## src/rtl/mips_pkg.sv

```systemverilog
// Shared definitions for the MIPS core front end: fetch FSM encoding, default
// reset/exception addresses, exception cause codes and a word-alignment helper.
package mips_pkg;

    localparam int unsigned XLEN   = 32;
    localparam int unsigned CAUSEW = 5;

    // Fetch sequencer states
    localparam logic [0:0] ST_RUN   = 1'b0;
    localparam logic [0:0] ST_FLUSH = 1'b1;

    localparam logic [XLEN-1:0] DEF_RESET_PC   = 32'h0000_0000;
    localparam logic [XLEN-1:0] DEF_EXC_VECTOR = 32'h8000_0180;

    // Cause codes
    localparam logic [CAUSEW-1:0] CAUSE_INT  = 5'd0;
    localparam logic [CAUSEW-1:0] CAUSE_ADEL = 5'd4;
    localparam logic [CAUSEW-1:0] CAUSE_ADES = 5'd5;
    localparam logic [CAUSEW-1:0] CAUSE_SYS  = 5'd8;
    localparam logic [CAUSEW-1:0] CAUSE_BP   = 5'd9;
    localparam logic [CAUSEW-1:0] CAUSE_RI   = 5'd10;
    localparam logic [CAUSEW-1:0] CAUSE_OV   = 5'd12;

    // Clear the byte-offset bits of a fetch target
    function automatic logic [XLEN-1:0] word_align(input logic [XLEN-1:0] a);
        word_align = {a[XLEN-1:2], 2'b00};
    endfunction

endpackage

```

## src/rtl/fetch_next_pc_sel.sv

```systemverilog
// Combinational next-PC priority mux for the RUN state:
// exception > eret > stall > jump > branch > sequential.
module fetch_next_pc_sel
    import mips_pkg::*;
#(
    parameter int unsigned WIDTH_32 = XLEN
) (
    input  logic [WIDTH_32-1:0] pc,
    input  logic [WIDTH_32-1:0] pc_plus4,
    input  logic                exc_req,
    input  logic [WIDTH_32-1:0] exc_tgt,
    input  logic                eret,
    input  logic [WIDTH_32-1:0] epc,
    input  logic                stall,
    input  logic                jump,
    input  logic [WIDTH_32-1:0] jump_tgt,
    input  logic                branch,
    input  logic [WIDTH_32-1:0] branch_tgt,
    output logic [WIDTH_32-1:0] next_pc
);

    localparam logic [WIDTH_32-1:0] ALIGN_MASK = ~WIDTH_32'(3);

    always_comb begin
        next_pc = pc_plus4;
        if (exc_req) begin
            next_pc = exc_tgt;
        end else if (eret) begin
            next_pc = epc & ALIGN_MASK;
        end else if (stall) begin
            next_pc = pc;
        end else if (jump) begin
            next_pc = jump_tgt & ALIGN_MASK;
        end else if (branch) begin
            next_pc = branch_tgt & ALIGN_MASK;
        end
    end

endmodule

```

## src/rtl/fetch_pc_unit.sv

```systemverilog
// Fetch-stage PC unit: PC register, EPC/Cause capture and post-exception flush sequencer.
// Define VECTORED_EXC_EN to dispatch exceptions to per-cause 32-byte handler slots.
module fetch_pc_unit
    import mips_pkg::*;
#(
    parameter int unsigned     WIDTH_32     = XLEN,
    parameter int unsigned     WIDTH_5      = CAUSEW,
    parameter logic [31:0]     RESET_PC     = DEF_RESET_PC,
    parameter logic [31:0]     EXC_VECTOR   = DEF_EXC_VECTOR,
    parameter int unsigned     FLUSH_CYCLES = 3
) (
    input  logic                clk,
    input  logic                rst,
    input  logic                stall_F,
    input  logic                branch_D,
    input  logic [WIDTH_32-1:0] branch_tgt_D,
    input  logic                jump_D,
    input  logic [WIDTH_32-1:0] jump_tgt_D,
    input  logic                eret_D,
    input  logic                exc_req_W,
    input  logic [WIDTH_5-1:0]  exc_cause_W,
    input  logic [WIDTH_32-1:0] exc_pc_W,
    output logic [WIDTH_32-1:0] PC_F,
    output logic [WIDTH_32-1:0] PC_plus4_F,
    output logic                fetch_vld_F,
    output logic                flush_req,
    output logic [WIDTH_32-1:0] epc,
    output logic [WIDTH_5-1:0]  cause
);

    localparam int unsigned CNT_W = 4;

    logic [0:0]          state, state_nxt;
    logic [CNT_W-1:0]    cnt, cnt_nxt;
    logic [WIDTH_32-1:0] pc_nxt, epc_nxt, sel_pc, exc_tgt;
    logic [WIDTH_5-1:0]  cause_nxt;
    logic                flush_nxt, vld_nxt;

    assign PC_plus4_F = PC_F + WIDTH_32'(4);

`ifdef VECTORED_EXC_EN
    assign exc_tgt = WIDTH_32'(EXC_VECTOR) + (WIDTH_32'(exc_cause_W) << 5);
`else
    assign exc_tgt = WIDTH_32'(EXC_VECTOR);
`endif

    fetch_next_pc_sel #(
        .WIDTH_32 (WIDTH_32)
    ) u_sel (
        .pc         (PC_F),
        .pc_plus4   (PC_plus4_F),
        .exc_req    (exc_req_W),
        .exc_tgt    (exc_tgt),
        .eret       (eret_D),
        .epc        (epc),
        .stall      (stall_F),
        .jump       (jump_D),
        .jump_tgt   (jump_tgt_D),
        .branch     (branch_D),
        .branch_tgt (branch_tgt_D),
        .next_pc    (sel_pc)
    );

    // Next-state and next-output logic; FLUSH ignores every pipeline request
    always_comb begin
        state_nxt = state;
        cnt_nxt   = cnt;
        pc_nxt    = PC_F;
        epc_nxt   = epc;
        cause_nxt = cause;
        flush_nxt = flush_req;
        vld_nxt   = fetch_vld_F;
        case (state)
            ST_RUN: begin
                pc_nxt = sel_pc;
                if (exc_req_W) begin
                    epc_nxt   = exc_pc_W;
                    cause_nxt = exc_cause_W;
                    cnt_nxt   = CNT_W'(FLUSH_CYCLES - 1);
                    state_nxt = ST_FLUSH;
                    flush_nxt = 1'b1;
                    vld_nxt   = 1'b0;
                end
            end
            ST_FLUSH: begin
                if (cnt == '0) begin
                    state_nxt = ST_RUN;
                    flush_nxt = 1'b0;
                    vld_nxt   = 1'b1;
                end else begin
                    cnt_nxt = cnt - CNT_W'(1);
                end
            end
            default: begin
                state_nxt = ST_RUN;
                flush_nxt = 1'b0;
                vld_nxt   = 1'b1;
            end
        endcase
    end

    always_ff @(posedge clk) begin
        if (rst) begin
            state       <= ST_RUN;
            cnt         <= '0;
            PC_F        <= WIDTH_32'(RESET_PC);
            epc         <= '0;
            cause       <= '0;
            flush_req   <= 1'b0;
            fetch_vld_F <= 1'b1;
        end else begin
            state       <= state_nxt;
            cnt         <= cnt_nxt;
            PC_F        <= pc_nxt;
            epc         <= epc_nxt;
            cause       <= cause_nxt;
            flush_req   <= flush_nxt;
            fetch_vld_F <= vld_nxt;
        end
    end

endmodule

```

## config.mk

```make
export PLATFORM = asap7
export DESIGN_NAME = fetch_pc_unit
export DESIGN_NICKNAME = d
export VERILOG_FILES = /design/src/rtl/mips_pkg.sv /design/src/rtl/fetch_next_pc_sel.sv /design/src/rtl/fetch_pc_unit.sv
export SDC_FILE = /design/constraint.sdc
export NUM_CORES = 1
export LEC_CHECK = 0
export ABC_AREA = 1
export BUFFER_PORTS_ARGS = -buffer_cell BUFx4_ASAP7_75t_R
export CAP_MARGIN = 20
export CORE_ASPECT_RATIO = 0.7
export CORE_UTILIZATION = 52
export CORNER = BC
export DETAILED_ROUTE_END_ITERATION = 8
export HOLD_SLACK_MARGIN = 8.0
export PLACE_DENSITY = 0.83
export SYNTH_ARGS = -nofsm -noshare
export SYNTH_HDL_FRONTEND = slang
export SYNTH_SLANG_ARGS = --single-unit
```

## constraint.sdc

```tcl
# times in ps, capacitances in fF
create_clock -name clk -period 250 [get_ports clk]
set_input_delay 25 -clock clk [delete_from_list [all_inputs] [get_ports clk]]
set_output_delay 25 -clock clk [all_outputs]
set_load 3 [all_outputs]
```

======== Word-level counts from Yosys, hierarchy flattened ========
Index checks and enable logic that the tools add are counted.
Widths: inputs -> output; s select.
word-level totals
  register bits ........................... 76
  output and inout port bits .............. 103
  word-level logic and storage cells ...... 36
cells by class
  $add $sub $neg .......................... 2
  equality and inequality tests ........... 4
  mux-type cells .......................... 17
  bitwise gates (word level) .............. 1
  reduce and logical (&&, ||, !) cells .... 5
operators by type and width
  operator               count
  $mux 32                5
  $add 32x3->32 const B  1
  $mux 4                 2
  $pmux 4 s2             1
  $reduce_and 2->1       4
  $mux 1                 6
  $pmux 1 s2             3
  $logic_not 4->1        1
  $ne 2x2->1 const B     2
  $sub 4x1->4 const B    1
  $ne 3x1->1 const B     1
  $ne 2x1->1 const B     1
  $not 1->1              1

======== Depth between registers and ports, before layout ========
Gate-level depths: netlist of run 1.
  word-level depth ........................ 6
  depth in mapped cells ................... 10

======== Hierarchy ========
A second synthesis of run 1 with hierarchy kept.
second synthesis, totals
  cells, all modules ...................... 828
  area, all modules ....................... 95.572 um^2
modules (own cells, without submodules)
  module             instances  cells an instance  area each (um^2)  sequential area each (um^2)
  fetch_pc_unit      1          481                60.245            22.162
  fetch_next_pc_sel  1          347                35.327            0.000

======== Worst setup path after synthesis of run 1 ========
No wires, ideal clock.
  kind .................................... flip-flop to flip-flop
  start point ............................. register PC_F[2]
  end point ............................... register PC_F[10]
  arrival time ............................ 192.7 ps
  data required time ...................... 234.9 ps
  slack ................................... 42.2 ps
  cell stages (with the launch flop) ...... 8
  buffers on the path ..................... 0
  clock period less this slack ............ 207.8 ps
  cell sequence ........................... DFFHQNx1 -> NOR2x2 -> NAND2x2 -> NOR2x2 -> XOR2x2 -> OA21x2 -> OA21x2 -> OA21x2
between the ends
  cells in the longest elaborated chain, start to end .. 6
ends and longest elaborated chain
  what                      line                     RTL
  start: declaration        fetch_pc_unit.sv:23      output logic [WIDTH_32-1:0] PC_F,
  start signal: assignment  fetch_pc_unit.sv:106     PC_F <= WIDTH_32'(RESET_PC);
  start signal: assignment  fetch_pc_unit.sv:114     PC_F <= pc_nxt;
  $add 32x3->32             fetch_pc_unit.sv:39      assign PC_plus4_F = PC_F + WIDTH_32'(4);
  via PC_plus4_F[10]        fetch_pc_unit.sv:24      output logic [WIDTH_32-1:0] PC_plus4_F,
  $mux 32                   fetch_next_pc_sel.sv:34  end else if (branch) begin
  $mux 32                   fetch_next_pc_sel.sv:32  end else if (jump) begin
  $mux 32                   fetch_next_pc_sel.sv:30  end else if (stall) begin
  $mux 32                   fetch_next_pc_sel.sv:28  end else if (eret) begin
  $mux 32                   fetch_next_pc_sel.sv:26  if (exc_req) begin
The timed path passes the listed nets, and every way through them passes these cells. The select of a mux whose other input is x is not followed.
A chain may end at the register's enable or synchronous reset.

======== Final worst setup path of run 1 ========
  start point ............................. register PC_F[6]
  end point ............................... output PC_plus4_F[19]
between the ends
  cells in the longest elaborated chain, start to end .. 1
ends and longest elaborated chain
  what              line
  $add 32x3->32     fetch_pc_unit.sv:39
  end: declaration  fetch_pc_unit.sv:24
No other way between the ends.

==> results of run 1 <==
[power by group]
part           switching (mW)  leakage (nW)  internal [mW]
combinational           0.234          63.4          0.263
clock                   0.197          2.22          0.235
sequential             0.0222          12.5          0.484
[cell usage after synthesis, drive strengths merged]
cell    number  share of area [%]
DFFHQN      74                 28
AND3         4               0.45
AOI221       1               0.26
AO221        3               0.56
NOR3         5                1.0
OA21       112                 15
OAI21       54                8.1
INV        122                6.9
AO22         1               0.17
AND2        11                1.2
NOR2        59                7.0
OR2          5               0.56
AND4         2               0.28
BUF         43                4.6
AOI21       72                 11
TIELO        1              0.056
AO21        22                2.5
NAND3        1               0.21
NAND2       78                9.2
XOR2        19                3.9
[sequential cells by signal, summed over array words and instances (netlist names)]
name / count
epc: 32
cnt: 4
fetch_vld_F: 1
flush_req: 1
state: 1
PC_F: 30
cause: 5
[through the flow]
stage	setup slack (ps)	std cells	TNS [ps]	util, %
6_report	-13.80	1114	-91.35	80.53
5_1_grt	-20.53	1114	-239.7	80.53
2_1_floorplan	42.20	692	0	-
4_1_cts	-9.731	1074	-48.64	77.26
3_3_place_gp	32.65	938	0	67.81
3_5_place_dp	31.53	938	0	67.81
[layout make-up]
| cell class | instances | area, um^2 |
|---|---|---|
| multi-input cells | 449 | 48.99 |
| repair buffers | 375 | 35.30 |
| fillers | 638 | 28.36 |
| flip-flops and latches | 74 | 21.75 |
| inverters | 122 | 5.584 |
| well taps | 74 | 2.158 |
| clock buffers | 12 | 2.027 |
| clock inverters | 4 | 1.312 |
| tie cells | 4 | 0.1750 |
[layout by cell type (no fill, tap or decap), types with 2 or more instances in the layout]
master / synthesis / layout
NAND2x1: 71 / 59
BUFx24: 0 / 2
NOR2x2: 6 / 13
TIELOx1: 1 / 4
INVx1: 119 / 107
BUFx4f: 3 / 10
NAND2x2: 7 / 19
DFFHQNx2: 0 / 12
BUFx3: 5 / 68
AO21x1: 22 / 22
BUFx4: 3 / 188
NOR3x1: 5 / 3
AND3x1: 4 / 4
AOI21x1: 72 / 72
XOR2x2: 18 / 18
OR2x2: 5 / 5
DFFHQNx1: 74 / 62
AND2x2: 11 / 10
NOR3x2: 0 / 2
BUFx2: 29 / 100
OA21x2: 112 / 112
INVx2: 1 / 13
INVx3: 2 / 2
BUFx6f: 2 / 18
CKINVDCx5p33: 0 / 3
OAI21x1: 54 / 54
AO221x1: 3 / 3
NOR2x1: 53 / 46
[final timing paths]
path | startpoint | to | slack, ps | cells after the start
setup / recovery | PC_F[6] | PC_plus4_F[19] | -14 | 8
hold / removal | branch_tgt_D[23] | PC_F[23] | 9 | 5
hold reg to reg | flush_req | flush_req | 44 | 1
setup reg to reg | PC_F[19] | PC_F[28] | 14 | 13
[logic make-up after synthesis]
family / count (synthesis) / synth area share, %
XOR/XNOR: 19 / 3.915
buffers and inverters: 165 / 11.54
AND/OR/NAND/NOR: 165 / 20.04
AO/OA/AOI/OAI: 265 / 36.86
flip-flops: 74 / 27.59
other: 1 / 0.05593
[worst max-delay path, delay by kind of cell, from the launching register on]
kind          cells  cell delay, ps
simple gates      5              85
flops             1              54
xor+xnor          1              28
buf+inv           2              18
[routing by layer]
layer  track usage (%)  up-vias
M1                   -     2876
M2               28.68     3970
M3               26.34      623
M4               6.510      146
M5               3.898        0
M6                   0        0
M7                   0        -
[what timing repair did]
item	4_1_cts	5_1_grt
endpoints found under the setup margin	19	23
setup buffers	32	28
endpoints found under the hold margin	49	10
hold buffers	88	12
pin swaps	30	33
gates resized for setup	44	38
==> impl_metrics.py, run 1 <==
metrics = {
    "run_status": {
        "status": "finished, violations left",
        "violations": "setup timing",
    },
    "critical_path": {
        "path_max_fanout": 4,
        "critical_path.max_stage_delay_ps": 54,
        "worst_path_max_delay_cell": "DFFHQNx2",
        "worstSetupStartpointType": "flip-flop",
        "crit_arrival_ps": 239,
        "cp-end-kind": "primary output",
        "cp.required_ps": 225,
        "worstPathCellList": "NOR2x1 > NAND2x2 > NOR2x2 > NAND2x2 > NOR2x1 > XOR2x2 > INVx2 > BUFx6f",
        "critPathKind": "reg -> out",
    },
    "placement": {
        "gp_congestion": 0.5870,
        "dp_hpwl_mm": 1.651,
        "port_buffers": 202,
        "place_area_um2": 98.76,
    },
    "timing": {
        "whs_ps": 9.170,
        "report.final.slew_viol_count": 0,
        "tightest_slew_ps": 135.9,
        "max-slew-margin-rel_pct": 57.52,
        "setup_ws_ps": -13.80,
        "finalHoldViolations": 0,
        "finalCritPeriodShare_pct": 105.5,
        "setup_viol_count_final": 17,
        "fmax_mhz": 3791,
        "skew_ps": 3.943,
        "finalCriticalPeriod_ps": 263.8,
        "rsz0062_at_grt": "true",
    },
    "drt": {
        "drt-total-wl_mm": 2.421,
        "m3_length_mm": 1.152,
        "top_layer_used": "M5",
        "drc": 0,
        "wirelength_m2_um": 826,
        "drt_iter0_drc": 107,
        "wl_m4_um": 322,
        "ant_nets": 0,
        "drt-vias-per-instance": 6.836,
        "dr.pass1.iters": 3,
        "vias": 7615,
        "wl_per_cell_um": 2.173,
    },
    "cts": {
        "cts_tree": "built",
        "cts_buffer_depth": 2,
        "clk_pin_slew_ps": 21,
        "cts-root-buf": "BUFx4",
        "insertion_delay_ps": 51,
        "cts_made_buffers": 9,
        "htreeDepth": 3,
        "clock-sinks": 74,
    },
    "floorplan": {
        "die_area_um2": 204.2,
        "core_area_um2": 145.7,
        "die_h_um": 12.26,
        "io-pin-count": 211,
        "rows": 37,
        "chipWidth_um": 16.66,
        "initial_core_util_pct": 53.69,
    },
    "yosys": {
        "syn_area_per_cell_um2": 0.1135,
        "synth.distinct_cells": 31,
        "syn_inst": 689,
        "ys_seq_elements": 74,
        "ys_seq_area_share_pct": 27.59,
        "yosysWarnings": 1,
        "synth_area_um2": 78.21,
    },
    "global_routing": {
        "grt_overflow": 0,
        "grt.total_usage_pct": 13.39,
        "first_global_vias": 7057,
        "grt_max_degree": 44,
        "grt_pass1_wl_mm": 3.469,
    },
    "power_and_ir_drop": {
        "p_leak_nw": 78.05,
        "ir_drop_mv": 6.518,
        "total_power_mw": 1.435,
        "power_density_mw_per_mm2": 12230,
    },
    "final_layout": {
        "fin_area_um2": 117.3,
        "syn2layout_area_growth_pct": 49.98,
        "drive_above_1_share_pct": 57.60,
        "nNetsFinal": 1143,
        "diodes": 0,
    },
    "hold_path": {
        "min_path_type": "in -> reg",
    },
    "run": {
        "max_cap_viol_count": 0,
    },
}
Power figures use the tool's default switching activity.
==> run 2, diff against run 1 <==
Settings changed: CORE_UTILIZATION 52 to 47, PLACE_DENSITY 0.83 to 0.8.
Clock period 250 ps to 230 ps, I/O delays scaled along.
==> run 2 against run 1 <==
Die area grew 9.1%. The run still ends with setup timing unresolved. Register-to-register slack worse by 13 ps. Worst setup slack got worse by 11 ps. Wire length down 7.6%. Global-route usage down 1.3 points. Largest power group unchanged.
==> impl_metrics.py, run 2 (same netlist as run 1, synthesis figures left out) <==
metrics = {
    "drt": {
        "wl_per_cell_um": 1.984,
        "drt-total-wl_mm": 2.236,
        "m3_length_um": 984,
        "wirelength_m2_um": 842,
        "wl_m4_um": 284,
        "dr.pass1.iters": 4,
        "drc": 0,
        "drt_iter0_drc": 63,
        "drt-vias-per-instance": 6.502,
        "top_layer_used": "M5",
        "ant_nets": 0,
        "vias": 7328,
    },
    "floorplan": {
        "io-pin-count": 211,
        "rows": 39,
        "core_area_um2": 162.1,
        "die_h_um": 12.79,
        "die_area_um2": 222.8,
        "initial_core_util_pct": 48.26,
        "chipWidth_um": 17.42,
    },
    "cts": {
        "insertion_delay_ps": 50,
        "cts-root-buf": "BUFx4",
        "clock-sinks": 74,
        "cts_tree": "built",
        "clk_pin_slew_ps": 21,
        "cts_buffer_depth": 2,
        "htreeDepth": 3,
        "cts_made_buffers": 9,
    },
    "final_layout": {
        "multi_input_area_um2": 48.52,
        "nNetsFinal": 1152,
        "largest_register_ffs": 32,
        "final_util_pct": 72.33,
        "nFillCells": 767,
        "drive_above_1_share_pct": 57.01,
        "syn2layout_area_growth_pct": 49.87,
        "regArea_um2": 21.71,
        "top_regs": "epc x32, PC_F x30, cause x5",
        "diodes": 0,
        "layout_common_cells": "BUFx4, BUFx2, OA21x2",
        "final_common_cell": "BUFx4",
        "registers.top_by_ff_count": "epc",
    },
    "timing": {
        "max-slew-margin-rel_pct": 69.72,
        "finalHoldViolations": 0,
        "whs_ps": 9.288,
        "setup_viol_count_final": 25,
        "tightest_slew_ps": 96.89,
        "setup_ws_ps": -24.96,
        "skew_ps": 4.111,
        "report.final.slew_viol_count": 0,
        "finalCritPeriodShare_pct": 110.9,
        "rsz0062_at_grt": "true",
        "fmax_mhz": 3922,
        "finalCriticalPeriod_ps": 255.0,
    },
    "hold_path": {
        "holdPathStages": 5,
        "min_path_type": "in -> reg",
        "holdPathEnd": "PC_F[21]",
        "hp-start": "jump_tgt_D[21]",
    },
    "run_status": {
        "violations": "setup timing",
        "status": "finished, violations left",
    },
    "global_routing": {
        "grt_overflow": 0,
        "grt_pass1_wl_mm": 3.417,
        "grt.total_usage_pct": 12.10,
        "first_global_vias": 6871,
        "grt_max_degree": 44,
    },
    "critical_path": {
        "critPathKind": "reg -> out",
        "cp-end-kind": "primary output",
        "worstSetupStartpointType": "flip-flop",
        "reg2reg_from": "PC_F[3]",
        "path_max_fanout": 4,
        "r2r_setup_slack_ps": 0.4,
        "crit_arrival_ps": 232,
        "reg2reg_to": "PC_F[22]",
        "cp.required_ps": 207,
        "rr_worst_depth": 12,
    },
    "placement": {
        "dp_hpwl_mm": 1.645,
        "gp_congestion": 0.5980,
        "port_buffers": 202,
    },
    "power_and_ir_drop": {
        "ir_drop_mv": 6.524,
        "power_density_mw_per_mm2": 12820,
        "p_leak_nw": 77.09,
        "total_power_mw": 1.503,
    },
    "run": {
        "max_cap_viol_count": 0,
    },
}
run 2: cell types whose count changed in the layout (fill, tap and decap cells not counted), sizes merged:
cell  change
BUF       +8
INV       +1
run 2: metrics by stage:
stage	instances	instance area, um^2	setup WS [ps]	TNS, ps
finish	1127	117.2	-24.96	-406.3
detailed placement	946	99.35	13.44	0
global route	1127	117.2	-34.26	-636.2
global placement	946	99.35	14.36	0
CTS	1113	115.4	-25.93	-411.1
floorplan	692	78.34	22.20	0
run 2: power breakdown:
part           internal, mW  total, mW  switching (mW)
combinational         0.289      0.541           0.252
sequential            0.525      0.547          0.0220
clock                 0.200      0.414           0.213
run 2: worst max-delay path, cell delays in order, from the launching register on:
cell	delay (ps)
DFFHQNx1	47
NOR2x2	19
NAND2x2	20
NOR2x2	17
NAND2x1	19
NOR3x1	15
NOR2x1	13
INVx1	7
BUFx4	20
run 2: timing repair:
item	in CTS	in global routing
gates resized for setup	61	14
pin swaps	48	28
setup endpoints to repair	23	30
endpoints found under the hold margin	66	4
hold buffers	111	5
setup buffers	40	10
run 2: metal layers:
layer  GRT usage, %  vias up
M1                -     2894
M2            28.06     3750
M3            22.12      547
M4            5.154      137
M5            4.260        0
M6                0        0
M7                0        -
run 2: worst max-delay path by stage:
stage / from / end / depth (start not counted)
6_report: PC_F[3] / PC_plus4_F[28] / 8
5_1_grt: PC_F[3] / PC_plus4_F[28] / 8
3_5_place_dp: PC_F[2] / PC_plus4_F[29] / 8
4_1_cts: PC_F[6] / PC_plus4_F[27] / 9
3_3_place_gp: PC_F[2] / PC_plus4_F[29] / 8
2_1_floorplan: PC_F[2] / PC_F[10] / 7
run 2: area by class of cell:
class	instances	area share, %
timing repair buffer	384	30.68
tap	78	1.941
clock inverter	5	1.182
inverter	122	4.777
tie	4	0.1493
sequential	74	18.52
multi-input combinational	449	41.40
clock buffer	11	1.356
==> run 3, diff against run 2 <==
Settings changed: CORE_UTILIZATION 47 to 55, PLACE_DENSITY 0.8 to 0.87, RECOVER_POWER set to 100, REMOVE_ABC_BUFFERS set to 1.
Clock period 230 ps to 322 ps, I/O delays scaled along.
==> run 3 against run 2 <==
The run now ends clean. Clock power fell by 25%. Worst setup slack improved by 53 ps. Combinational power decreased by 37%. Hold slack gained 4.8 ps. Clock-buffer cell count rose by 3. Via count shrank 8.0%. Register-to-register slack better by 68 ps. Flip-flop and latch count unchanged. Wire length shrank 6.2%. Global-route usage increased by 1.0 points. Critical path type unchanged. Largest cell class unchanged. Largest power group unchanged.
==> impl_metrics.py, run 3 (same netlist as run 1, synthesis figures left out) <==
metrics = {
    "drt": {
        "wirelength_m2_um": 780,
        "vias": 6743,
        "m3_length_um": 892,
        "drt-vias-per-instance": 6.846,
        "wl_per_cell_um": 2.129,
        "dr.pass1.iters": 5,
        "top_layer_used": "M5",
        "ant_nets": 0,
        "drt_iter0_drc": 127,
        "wl_m4_um": 343,
        "drt-total-wl_mm": 2.097,
        "drc": 0,
    },
    "placement": {
        "gp_congestion": 0.5893,
        "dp_hpwl_mm": 1.553,
        "place_inst": 933,
        "post-place-ws_ps": 93.00,
        "port_buffers": 202,
    },
    "floorplan": {
        "core_area_um2": 138.0,
        "die_h_um": 11.98,
        "io-pin-count": 211,
        "initial_core_util_pct": 56.65,
        "chipWidth_um": 16.25,
        "die_area_um2": 194.6,
        "rows": 36,
    },
    "run_status": {
        "status": "completed",
    },
    "power_and_ir_drop": {
        "sequentialPowerShare_pct": 37.6,
        "total_power_mw": 1.045,
        "p_int_mw": 0.7313,
        "p_leak_nw": 63.13,
        "swShare_pct": 30.03,
        "power_density_mw_per_mm2": 10140,
        "pwr-share-comb_pct": 32.8,
        "p_switching_mw": 0.3139,
        "p_clk_share_pct": 29.6,
        "ir_drop_mv": 3.672,
    },
    "cts": {
        "clock-sinks": 74,
        "cts_tree": "built",
        "cts_buffer_depth": 2,
        "cts_resized": 0,
        "post-cts-setup-buffers": 0,
        "holdBufCountCts": 37,
        "htreeDepth": 3,
        "cts_made_buffers": 9,
        "clk_pin_slew_ps": 19,
        "cts-root-buf": "BUFx4",
        "insertion_delay_ps": 48,
    },
    "final_layout": {
        "syn2layout_area_growth_pct": 31.77,
        "registers.top_by_ff_count": "epc",
        "fin_cells": 985,
        "top_regs": "epc x32, PC_F x30, cause x5",
        "diodes": 0,
        "nNetsFinal": 1017,
        "largest_register_ffs": 32,
        "layout_common_cells": "BUFx4, INVx1, OA21x2",
        "drive_above_1_share_pct": 46.22,
        "final_common_cell": "BUFx4",
    },
    "global_routing": {
        "grt_overflow": 0,
        "grt.total_usage_pct": 13.12,
        "grt_max_degree": 44,
        "first_global_vias": 6585,
        "grt_pass1_wl_mm": 3.300,
    },
    "critical_path": {
        "worstSetupStartpointType": "flip-flop",
        "cp.required_ps": 290,
        "critPathKind": "reg -> out",
        "crit_arrival_ps": 261,
        "path_max_fanout": 4,
        "cp-end-kind": "primary output",
    },
    "timing": {
        "skew_ps": 3.185,
        "setup_ws_ps": 28.38,
        "tightest_slew_ps": 133.8,
        "rsz0062_at_grt": "false",
        "final.setup.tns_ps": 0,
        "setup_viol_count_final": 0,
        "finalCritPeriodShare_pct": 91.19,
        "fmax_mhz": 3406,
        "finalCriticalPeriod_ps": 293.6,
        "report.final.slew_viol_count": 0,
        "finalHoldViolations": 0,
        "max-slew-margin-rel_pct": 58.17,
    },
    "run": {
        "max_cap_viol_count": 0,
    },
    "hold_path": {
        "min_path_type": "in -> reg",
    },
}
run 3: path summary, 6_finish.rpt:
path                start        endpoint  slack (ps)  cells past startpoint
max               PC_F[2]  PC_plus4_F[19]          28                      8
min          exc_pc_W[24]         epc[24]          14                      3
max reg2reg         state        PC_F[17]          69                      7
min reg2reg     flush_req       flush_req          43                      1
run 3: stage by stage:
stage | hold slack, ps | area, um^2 | util [%]
after floorplan | 26.93 | 74.72 | -
after global placement | 42.57 | 98.44 | 71.31
after detailed placement | 41.86 | 98.44 | 71.31
after CTS | 13.11 | 103.4 | 74.92
after global routing | 11.02 | 103.1 | 74.65
final | 14.07 | 103.1 | 74.65
run 3: layer usage:
layer | GRT usage, % | up-vias
M3 | 23.50 | 531
M4 | 7.123 | 101
M1 | - | 2625
M6 | 0 | 0
M7 | 0 | -
M2 | 30.80 | 3486
M5 | 3.282 | 0
run 3: worst max-delay path, cell delays in order (launching register included):
cell and delay [ps]:
DFFHQNx1 50, NOR2x1 30, NAND2x2 26, NOR2x2 20, NAND2x2 17, NOR2x1 10
XOR2x2 28, INVx1 6, BUFx4 20
run 3: power by group through the flow:
| stage | clock, mW | combinational, mW | sequential (mW) |
|---|---|---|---|
| 6_report | 0.310 | 0.343 | 0.393 |
| 5_1_grt | 0.321 | 0.355 | 0.394 |
| 4_1_cts | 0.310 | 0.343 | 0.393 |
| 3_5_place_dp | 0 | 0.331 | 0.405 |
| 3_3_place_gp | 0 | 0.328 | 0.405 |
| 2_1_floorplan | 0 | 0.200 | 0.403 |
run 3: area by class of cell:
cell class                      count  area, um^2
Multi-Input combinational cell    449       47.31
Fill cell                         708       34.99
Timing Repair Buffer              249       24.20
Sequential cell                    74       21.58
Inverter                          122       5.409
Clock buffer                       14       2.172
Tap cell                           72       2.100
Tie cell                            4      0.1750
Clock inverter                      1      0.1021
